[config.mk]
export PLATFORM = ihp-sg13g2
export DESIGN_NAME = sensor_err_monitor
export DESIGN_NICKNAME = d
export VERILOG_FILES = /design/src/rtl/sensor_err_monitor.sv
export SDC_FILE = /design/constraint.sdc
export NUM_CORES = 1
export LEC_CHECK = 0
export BUFFER_PORTS_ARGS = -buffer_cell sg13g2_buf_2
export CELL_PAD_IN_SITES_DETAIL_PLACEMENT = 0
export CELL_PAD_IN_SITES_GLOBAL_PLACEMENT = 1
export CORE_MARGIN = 35
export CORE_UTILIZATION = 40
export CTS_CLUSTER_DIAMETER = 150
export DETAILED_ROUTE_END_ITERATION = 7
export PLACE_DENSITY_LB_ADDON = 0.1
export SYNTH_ARGS = -nofsm -noshare
export SYNTH_HDL_FRONTEND = slang
export SYNTH_SLANG_ARGS = --single-unit
export TNS_END_PERCENT = 1
[constraint.sdc]
create_clock -name clk -period 1.3 [get_ports clk]
set_clock_uncertainty 0.15 [all_clocks]
set_input_delay 0.065 -clock clk [delete_from_list [all_inputs] [get_ports clk]]
set_output_delay 0.065 -clock clk [all_outputs]
set_load 0.02 [all_outputs]
[src/rtl/sensor_err_monitor.sv]
// sensor_err_monitor: synchronizes and debounces the sensor error, raising a sticky alarm
// with a sensor snapshot, an entry strobe and a saturating event count.
module sensor_err_monitor #(
    parameter int DEBOUNCE_CYCLES = 4,
    parameter int CNT_WIDTH       = 8
) (
    input  logic                 clk,
    input  logic                 n_rst,
    input  logic                 error_in,
    input  logic [3:0]           sensors,
    input  logic                 clear,
    output logic                 alarm,
    output logic                 err_pulse,
    output logic [3:0]           snapshot,
    output logic [CNT_WIDTH-1:0] err_count
);
    typedef enum logic [1:0] {IDLE, QUALIFY, ALARM} state_t;

    localparam logic [3:0]           QMAX    = 4'(DEBOUNCE_CYCLES - 1);
    localparam logic [CNT_WIDTH-1:0] CNT_MAX = '1;

    state_t               state_q, state_d;
    logic [3:0]           qcnt_q, qcnt_d;
    logic                 err_meta_q, err_sync_q;
    logic [3:0]           sens_meta_q, sens_sync_q;
    logic                 alarm_q, alarm_d;
    logic                 pulse_q, pulse_d;
    logic [3:0]           snapshot_q, snapshot_d;
    logic [CNT_WIDTH-1:0] count_q, count_d;
    logic                 enter;

    always_comb begin
        state_d = state_q;
        qcnt_d  = qcnt_q;
        enter   = 1'b0;
        case (state_q)
            IDLE: if (err_sync_q) begin
                state_d = QUALIFY;
                qcnt_d  = 4'd1;
            end
            QUALIFY: if (!err_sync_q) begin
                state_d = IDLE;
                qcnt_d  = 4'd0;
            end else if (qcnt_q == QMAX) begin
                state_d = ALARM;
                enter   = 1'b1;
            end else begin
                qcnt_d = qcnt_q + 4'd1;
            end
            ALARM: if (clear && !err_sync_q) begin
                state_d = IDLE;
                qcnt_d  = 4'd0;
            end
            default: begin
                state_d = IDLE;
                qcnt_d  = 4'd0;
            end
        endcase
        // Only the entry edge updates the capture and the counter, so one episode counts once.
        snapshot_d = enter ? sens_sync_q : snapshot_q;
        count_d    = (enter && count_q != CNT_MAX) ? count_q + 1'b1 : count_q;
        pulse_d    = enter;
        alarm_d    = (state_d == ALARM);
    end

    always_ff @(posedge clk or negedge n_rst) begin
        if (!n_rst) begin
            err_meta_q  <= 1'b0;
            err_sync_q  <= 1'b0;
            sens_meta_q <= 4'b0;
            sens_sync_q <= 4'b0;
            state_q     <= IDLE;
            qcnt_q      <= 4'd0;
            alarm_q     <= 1'b0;
            pulse_q     <= 1'b0;
            snapshot_q  <= 4'b0;
            count_q     <= '0;
        end else begin
            err_meta_q  <= error_in;
            err_sync_q  <= err_meta_q;
            sens_meta_q <= sensors;
            sens_sync_q <= sens_meta_q;
            state_q     <= state_d;
            qcnt_q      <= qcnt_d;
            alarm_q     <= alarm_d;
            pulse_q     <= pulse_d;
            snapshot_q  <= snapshot_d;
            count_q     <= count_d;
        end
    end

    assign alarm     = alarm_q;
    assign err_pulse = pulse_q;
    assign snapshot  = snapshot_q;
    assign err_count = count_q;
endmodule

==> results.yml, run 1 <==
setup_path:
  crit_fanout: 6
  cp_slowest_cell: "buf_1"
  path_class: "reg2reg"
  crit_required_ns: 1.25
  max_stage_delay_ns: 0.21
  r2r-end: "snapshot[2]$_DFFE_PN0P_"
  r2r_start: "alarm$_DFF_PN0_"
  critical_path_arrival_ns: 1.14
  path_cells: "nand3b_1 -> nor4_2 -> buf_1 -> mux2_1"
  endpoint_kind: "flip-flop"
  start_kind: "flip-flop"
  r2r_slack_ns: 0.11
  worstSetupStartpoint: "alarm$_DFF_PN0_"
  crit_end: "snapshot[2]$_DFFE_PN0P_"
  r2r_cells: 4
timing:
  rsz0062_at_grt: "no"
  drv_fanout: 0
  relSlewSlack_pct: 91.3
  setup_viol: 0
  fin_crit_ns: 1.19
  hold_viol: 0
  slew_violations: 0
  finalCritPeriodShare_pct: 91.7
  tightestPinTransition_ns: 0.218
  max_freq_mhz: 839
  setup_tns_ns: 0
clock_network:
  cts.sinks: 29
  cts_max_level: 3
  postCtsSetupBuffers: 0
  cts_buffers: 9
  clockRootBuffer: "buf_4"
  cts_buffer_depth: 2
  cts_tree: "built"
  clock_latency_ns: 0.22
  clk_pin_slew_worst_paths_ns: 0.04
routing:
  postRouteAntennaNets: 0
  dr.pass1.iters: 4
  metal2_length_mm: 1.68
  routed_wl_mm: 3.47
  drcViolationCount: 0
  vias_per_cell: 5.64
  wl_metal4_um: 56
  metal3_length_mm: 1.73
  vias: 784
  drt-initial-drc-count: 34
  wl_per_cell_um: 24.9
finish:
  drive_gt1_share_pct: 23.0
  antenna_cells: 0
  syn_to_final_growth_pct: 23.6
  final_cell_mix: "dfrbpq_1 (29), buf_2 (22), buf_1 (10), buf_4 (9), nand2_1 (7)"
  final_common_cell: "dfrbpq_1"
  final_cells: 139
  nets: 146
synthesis:
  synth_cell_types: 22
  synth_cells: 90
  ys_warn_count: 1
  ys_ff_latch: 29
  syn_area_per_cell_um2: 23.3
  syn_area_um2: 2090
  syn-num-nets: 98
  seq_area_frac_synth_pct: 67.9
job:
  cap_violations: 0
global_route:
  overflow: 0
  globalRouteTotalUtil_pct: 2.63
  antenna_found_initial: 0
  grt_pass1_wl_mm: 5.46
  grt_pass1_vias: 873
  grt_max_degree: 9
power:
  switching_share_pct: 19.2
  power.leakage_nw: 160
  p_per_area_nw_per_um2: 851
  p_int_mw: 1.78
  p_comb_share_pct: 13.9
  p_sw_uw: 424
  power_frac_seq_pct: 64.8
  power_frac_clock_pct: 21.4
  worst_ir_drop_vdd_uv: 5290
die:
  n_tap_cell: 0
  die_x_um: 142
  rows: 18
  start_util_pct: 42.7
  io_pins: 22
  die-area_um2: 20300
  core-area_um2: 4900
  die-height_um: 142
min_path:
  hold_path.class: "in2reg"
  hold-path-cell-count: 4
placed_design:
  dp.cells: 121
  place_hpwl_mm: 2.69
  gp_congestion: 0.505
  port_buffers: 21
status:
  outcome: "completed"
==> Yosys cell counts <==
master / instances / area share, %
and2_1: 4 / 1.7
buf_8: 1 / 1.1
and4_1: 1 / 0.69
nand4_1: 3 / 1.6
nor3_1: 3 / 1.3
nand2b_1: 2 / 0.87
nand3b_1: 1 / 0.61
o21ai_1: 2 / 0.87
dfrbpq_1: 29 / 68
and3_1: 1 / 0.61
a21o_1: 3 / 1.8
nor2b_1: 5 / 2.2
nand2_1: 7 / 2.4
nor4_2: 1 / 1.0
nor2_1: 3 / 1.0
nand3_1: 4 / 1.7
or2_1: 1 / 0.43
mux2_1: 6 / 5.2
xnor2_1: 5 / 3.5
inv_1: 1 / 0.26
a21oi_1: 5 / 2.2
a22oi_1: 2 / 1.0
==> per-layer routing <==
layer / vias up / share of wire (%) / GRT usage (%)
Metal1: 433 / - / -
Metal2: 341 / 48 / 6.01
Metal3: 10 / 50 / 4.62
Metal4: 0 / 1.6 / 0
Metal5: - / 0 / 0
==> what timing repair did <==
action,CTS,global route
hold buffers,6,0
hold endpoints to repair,9,0
setup endpoints to repair,0,1
resized for setup,0,1
==> stage by stage <==
| step | util, % | hold WS, ns | instance area [um^2] | total power [mW] | setup slack [ns] |
|---|---|---|---|---|---|
| floorplan | - | -0.0528 | 2090 | 1.60 | 0.0924 |
| global placement | 47.8 | 0.00630 | 2340 | 1.74 | 0.125 |
| detailed placement | 47.8 | 0.00643 | 2340 | 1.74 | 0.0820 |
| CTS | 52.8 | 0.0296 | 2590 | 2.23 | 0.0823 |
| global route | 52.8 | 0.0428 | 2590 | 2.31 | 0.00944 |
| finish | 52.8 | 0.0422 | 2590 | 2.20 | 0.108 |
==> flip-flops by register name (all words and copies together) (netlist names) <==
name         cells
qcnt_q           4
sens_meta_q      4
alarm            1
sens_sync_q      4
err_sync_q       1
state_q          1
err_pulse        1
err_meta_q       1
snapshot         4
err_count        8
==> worst min-delay path by stage <==
| stage | start | end | slack, ns |
|---|---|---|---|
| 5_1_grt | err_meta_q$_DFF_PN0_ | err_sync_q$_DFF_PN0_ | 0.04 |
| 2_1_floorplan | error_in | err_meta_q$_DFF_PN0_ | -0.05 |
| 4_1_cts | clear | alarm$_DFF_PN0_ | 0.03 |
| 6_report | clear | alarm$_DFF_PN0_ | 0.04 |
| 3_3_place_gp | sensors[2] | sens_meta_q[2]$_DFF_PN0_ | 0.006 |
| 3_5_place_dp | sensors[2] | sens_meta_q[2]$_DFF_PN0_ | 0.006 |
==> final cells by class <==
type / instances / area [um^2]
clock buffers: 9 / 131
clock inverters: 3 / 16.3
fillers: 268 / 2310
inverters: 1 / 5.44
multi-input cells: 59 / 644
flip-flops and latches: 29 / 1420
repair buffers: 38 / 370
==> power groups by stage <==
stage	clock, mW	combinational [mW]	sequential, mW
2_1_floorplan	0	0.107	1.49
3_3_place_gp	0	0.300	1.44
3_5_place_dp	0	0.303	1.44
4_1_cts	0.486	0.315	1.43
5_1_grt	0.528	0.341	1.44
6_report	0.471	0.305	1.43
==> logic make-up (layout without fill, tap and decap cells) <==
| family | Yosys count | in the layout | share of synthesized area (%) |
|---|---|---|---|
| AOI/OAI and AO/OA | 12 | 12 | 5.89 |
| xor gates and xnor gates | 5 | 5 | 3.47 |
| buffers and inverters | 2 | 51 | 1.39 |
| DFF | 29 | 29 | 67.9 |
| muxes | 6 | 6 | 5.20 |
| and+or+nand+nor | 36 | 36 | 16.2 |
==> critical path: cells and delay by family, from the launching register on <==
family	cells	cell delay, ns
simple gates	2	0.32
mux	1	0.19
flops	1	0.20
buf+inv	1	0.21
(Power assumes the default switching activity.)
==> run 2: changes to the inputs <==
--- a/config.mk
+++ b/config.mk
@@ -9,7 +9,7 @@
 export CELL_PAD_IN_SITES_DETAIL_PLACEMENT = 0
 export CELL_PAD_IN_SITES_GLOBAL_PLACEMENT = 1
 export CORE_MARGIN = 35
-export CORE_UTILIZATION = 40
+export CORE_UTILIZATION = 48
 export CTS_CLUSTER_DIAMETER = 150
 export DETAILED_ROUTE_END_ITERATION = 7
 export PLACE_DENSITY_LB_ADDON = 0.1
==> constraint.sdc (replaced) <==
create_clock -name clk -period 1.45 [get_ports clk]
set_clock_uncertainty 0.15 [all_clocks]
set_input_delay 0.0725 -clock clk [delete_from_list [all_inputs] [get_ports clk]]
set_output_delay 0.0725 -clock clk [all_outputs]
set_load 0.02 [all_outputs]
==> results.yml, run 2 (synthesis gave the netlist of run 1 again) <==
routing:
  drcViolationCount: 0
  drt-initial-drc-count: 49
  postRouteAntennaNets: 0
  vias: 852
  wl_per_cell_um: 28.5
  routed_wl_mm: 3.91
  vias_per_cell: 6.22
  dr.pass1.iters: 4
timing:
  setup_viol: 0
  setup_tns_ns: 0
  hold_viol: 0
  max_freq_mhz: 764
  drv_fanout: 0
  relSlewSlack_pct: 91.1
  slew_violations: 0
  rsz0062_at_grt: "no"
  fin_crit_ns: 1.31
  finalCritPeriodShare_pct: 90.2
  holdWs_ns: 0.0460
  tightestPinTransition_ns: 0.224
finish:
  final_cell_mix: "buf_2 (30), dfrbpq_1 (29), buf_1 (8), nand2_1 (7)"
  n_fill_cell: 202
  design_area_um2: 2540
  syn_to_final_growth_pct: 21.2
  antenna_cells: 0
  nets: 144
  drive_gt1_share_pct: 23.4
  largest_register_ffs: 8
  final_common_cell: "buf_2"
die:
  die_x_um: 136
  io_pins: 22
  die-area_um2: 18500
  n_tap_cell: 0
  rows: 16
  die-height_um: 136
  start_util_pct: 52.6
  core-area_um2: 3980
global_route:
  gr-usage-metal3_pct: 5.16
  grt_pass1_wl_mm: 5.74
  overflow: 0
  grt.busiest_layer: "Metal2"
  grtUsagemetal2_pct: 7.07
  gr-usage-metal4_pct: 0
  grt_max_degree: 9
  globalRouteTotalUtil_pct: 3.01
  antenna_found_initial: 0
  grt_pass1_vias: 870
power:
  p_comb_share_pct: 14.0
  power.leakage_nw: 103
  finalPower_mw: 1.86
  p_int_mw: 1.48
  p_sw_uw: 380
  power_frac_clock_pct: 16.7
  switching_share_pct: 20.4
  p_per_area_nw_per_um2: 733
  power_frac_seq_pct: 69.3
  worst_ir_drop_vdd_uv: 4800
clock_network:
  cts_tree: "built"
  postCtsResizedCells: 0
  cts_max_level: 3
  clock_latency_ns: 0.23
  cts_buffer_depth: 2
  cts.sinks: 29
  clockRootBuffer: "buf_2"
  clk_pin_slew_worst_paths_ns: 0.05
  cts_buffers: 9
setup_path:
  path_class: "reg2reg"
  critical_path_arrival_ns: 1.28
  crit_fanout: 8
  start_kind: "flip-flop"
  crit_required_ns: 1.42
  endpoint_kind: "flip-flop"
job:
  cap_violations: 0
status:
  outcome: "completed"
placed_design:
  place_hpwl_mm: 2.84
  gp_congestion: 0.508
  dpl_cell_area_um2: 2320
  port_buffers: 21
min_path:
  hold_path.class: "reg2reg"
## run 2: timing repair
action | in CTS | in global routing
endpoints found under the hold margin | 6 | 0
setup buffers | 0 | 1
hold buffers | 6 | 0
setup endpoints to repair | 0 | 8
## run 2: final timing paths
kind / cells after the start / slack [ns] / to / start
max in group asynchronous: 3 / 0.63 / sens_sync_q[2]$_DFF_PN0_ / n_rst
max: 5 / 0.14 / err_count[5]$_DFFE_PN0P_ / alarm$_DFF_PN0_
min: 0 / 0.05 / sens_sync_q[3]$_DFF_PN0_ / sens_meta_q[3]$_DFF_PN0_
max reg2reg: 5 / 0.14 / err_count[5]$_DFFE_PN0P_ / alarm$_DFF_PN0_
min in group asynchronous: 2 / 0.26 / err_count[7]$_DFFE_PN0P_ / n_rst
min reg2reg: 0 / 0.05 / sens_sync_q[3]$_DFF_PN0_ / sens_meta_q[3]$_DFF_PN0_
## run 2: stage by stage
step	util (%)	setup slack, ns	std cells
floorplan	-	0.242	90
global placement	58.3	0.162	118
detailed placement	58.3	0.0845	118
CTS	63.2	0.0530	136
global route	63.8	0.0670	137
finish	63.8	0.142	137
## run 2: final cells by class
class,instances,area [um^2],area share [%]
Sequential cell,29,1420,56.0
Multi-Input combinational cell,59,644,25.4
Timing Repair Buffer,36,370,14.6
Clock buffer,9,81.6,3.22
Clock inverter,3,16.3,0.643
Inverter,1,5.44,0.214
## run 2: critical path, cell delays in order (launching register included)
cell,delay (ns)
dfrbpq_1,0.21
nand3b_1,0.18
nor4_2,0.20
buf_8,0.13
and3_1,0.16
mux2_1,0.17
## run 2: layer usage
metal	vias up	routed length, um
Metal4	0	103
Metal5	-	0
Metal2	398	2060
Metal1	428	-
Metal3	26	1750
## run 2: power by group through the flow
| stage | Sequential [mW] | Combinational (mW) | Clock [mW] |
|---|---|---|---|
| 2_1_floorplan | 1.34 | 0.0956 | 0 |
| 3_3_place_gp | 1.30 | 0.245 | 0 |
| 3_5_place_dp | 1.30 | 0.250 | 0 |
| 4_1_cts | 1.29 | 0.265 | 0.321 |
| 5_1_grt | 1.30 | 0.287 | 0.348 |
| 6_report | 1.29 | 0.260 | 0.311 |
==> run 3: changes to the inputs <==
--- a/config.mk
+++ b/config.mk
@@ -12,6 +12,7 @@
 export CORE_UTILIZATION = 48
 export CTS_CLUSTER_DIAMETER = 150
 export DETAILED_ROUTE_END_ITERATION = 7
+export MAX_ROUTING_LAYER = Metal4
 export PLACE_DENSITY_LB_ADDON = 0.1
 export SYNTH_ARGS = -nofsm -noshare
 export SYNTH_HDL_FRONTEND = slang
==> results.yml, run 3 (synthesis gave the netlist of run 1 again) <==
placed_design:
  port_buffers: 21
  place_hpwl_mm: 2.84
  gp_congestion: 0.628
  dp_slack_ns: 0.0845
global_route:
  grt_pass1_vias: 869
  grt_pass1_wl_mm: 5.78
  globalRouteTotalUtil_pct: 4.22
  grt_max_degree: 9
  overflow: 0
  antenna_found_initial: 0
timing:
  fin_ws_ns: 0.139
  rsz0062_at_grt: "no"
  setup_viol: 0
  fin_crit_ns: 1.31
  finalCritPeriodShare_pct: 90.4
  tightestPinTransition_ns: 0.224
  max_freq_mhz: 763
  drv_fanout: 0
  hold_viol: 0
  relSlewSlack_pct: 91.1
  slew_violations: 0
  setup_tns_ns: 0
routing:
  postRouteAntennaNets: 0
  drcViolationCount: 0
  dr.pass1.iters: 4
  metal3_length_mm: 1.73
  drt-initial-drc-count: 45
  wl_per_cell_um: 28.5
  routed_wl_mm: 3.90
  metal2_length_mm: 2.14
  routed.top_layer: "Metal4"
  vias: 848
  vias_per_cell: 6.19
  wl_metal4_um: 35
die:
  io_pins: 22
  start_util_pct: 52.6
  rows: 16
  n_tap_cell: 0
  die_x_um: 136
  die-height_um: 136
  die-area_um2: 18500
  core-area_um2: 3980
finish:
  multi_input_comb_area_um2: 644
  final_common_cell: "buf_2"
  nets: 144
  antenna_cells: 0
  largest_register_ffs: 8
  seq_area_um2: 1420
  final_cell_mix: "buf_2 (30), dfrbpq_1 (29), buf_1 (8), nand2_1 (7)"
  syn_to_final_growth_pct: 21.2
  n_fill_cell: 202
  drive_gt1_share_pct: 23.4
clock_network:
  cts_max_level: 3
  cts_tree: "built"
  clockRootBuffer: "buf_2"
  clk_pin_slew_worst_paths_ns: 0.05
  cts_buffer_depth: 2
  clock_latency_ns: 0.24
  postCtsResizedCells: 0
  cts.sinks: 29
  cts_buffers: 9
setup_path:
  r2r_cells: 5
  path_cells: "nand3b_1 -> nor4_2 -> buf_8 -> and3_1 -> mux2_1"
  r2r-end: "err_count[5]$_DFFE_PN0P_"
  cpLargestDelayFamily: "simple AND/OR/NAND/NOR gates"
  endpoint_kind: "flip-flop"
  path_buf_inv: 1
  path_class: "reg2reg"
  worst-path-stages: 5
  crit_end: "err_count[5]$_DFFE_PN0P_"
  r2r_start: "err_sync_q$_DFF_PN0_"
  r2r_slack_ns: 0.14
  crit_required_ns: 1.42
  max_stage_delay_ns: 0.23
  start_kind: "flip-flop"
  cp_slowest_cell: "dfrbpq_1"
  crit_fanout: 8
  worstSetupStartpoint: "err_sync_q$_DFF_PN0_"
  critical_path_arrival_ns: 1.28
status:
  outcome: "completed"
min_path:
  hold_path.class: "reg2reg"
power:
  finalPower_mw: 1.86
  power.leakage_nw: 103
  p_per_area_nw_per_um2: 733
  worst_ir_drop_vdd_uv: 4790
job:
  cap_violations: 0
run 3: cell counts in the layout (fill, tap and decap cells not counted):
No cell type changed its count.
run 3: worst min-delay path by stage:
stage,end,startpoint,cells past startpoint,slack [ns]
2_1_floorplan,err_meta_q$_DFF_PN0_,error_in,0,-0.05
3_3_place_gp,sens_meta_q[0]$_DFF_PN0_,sensors[0],1,0.01
3_5_place_dp,sens_meta_q[0]$_DFF_PN0_,sensors[0],1,0.01
4_1_cts,sens_sync_q[3]$_DFF_PN0_,sens_meta_q[3]$_DFF_PN0_,0,0.05
5_1_grt,alarm$_DFF_PN0_,clear,4,0.05
6_report,sens_sync_q[1]$_DFF_PN0_,sens_meta_q[1]$_DFF_PN0_,0,0.04
run 3: layer usage:
layer / GRT usage (%) / vias up
Metal3: 4.85 / 13
Metal2: 7.64 / 407
Metal1: - / 428
Metal5: - / -
Metal4: 0 / 0
run 3: where the power goes:
group	switching, mW	total [mW]	internal, mW
Combinational	0.137	0.261	0.124
Sequential	0.0596	1.29	1.23
Clock	0.184	0.311	0.127
run 3: timing repair:
action,4_1_cts,5_1_grt
hold buffers,6,0
setup endpoints to repair,0,8
setup buffers,0,1
hold endpoints to repair,6,0
run 3: cell type report:
| class | instances | area share [%] |
|---|---|---|
| clock inverters | 3 | 0.643 |
| multi-input cells | 59 | 25.4 |
| repair buffers | 36 | 14.6 |
| clock buffers | 9 | 3.22 |
| flip-flops and latches | 29 | 56.0 |
| inverters | 1 | 0.214 |
run 3: stage by stage:
stage,hold slack (ns),utilization [%],area (um^2),std cells
after floorplan,-0.0453,-,2090,90
after global placement,0.0142,58.3,2320,118
after detailed placement,0.0146,58.3,2320,118
after CTS,0.0452,63.2,2510,136
after global routing,0.0545,63.8,2540,137
final,0.0439,63.8,2540,137
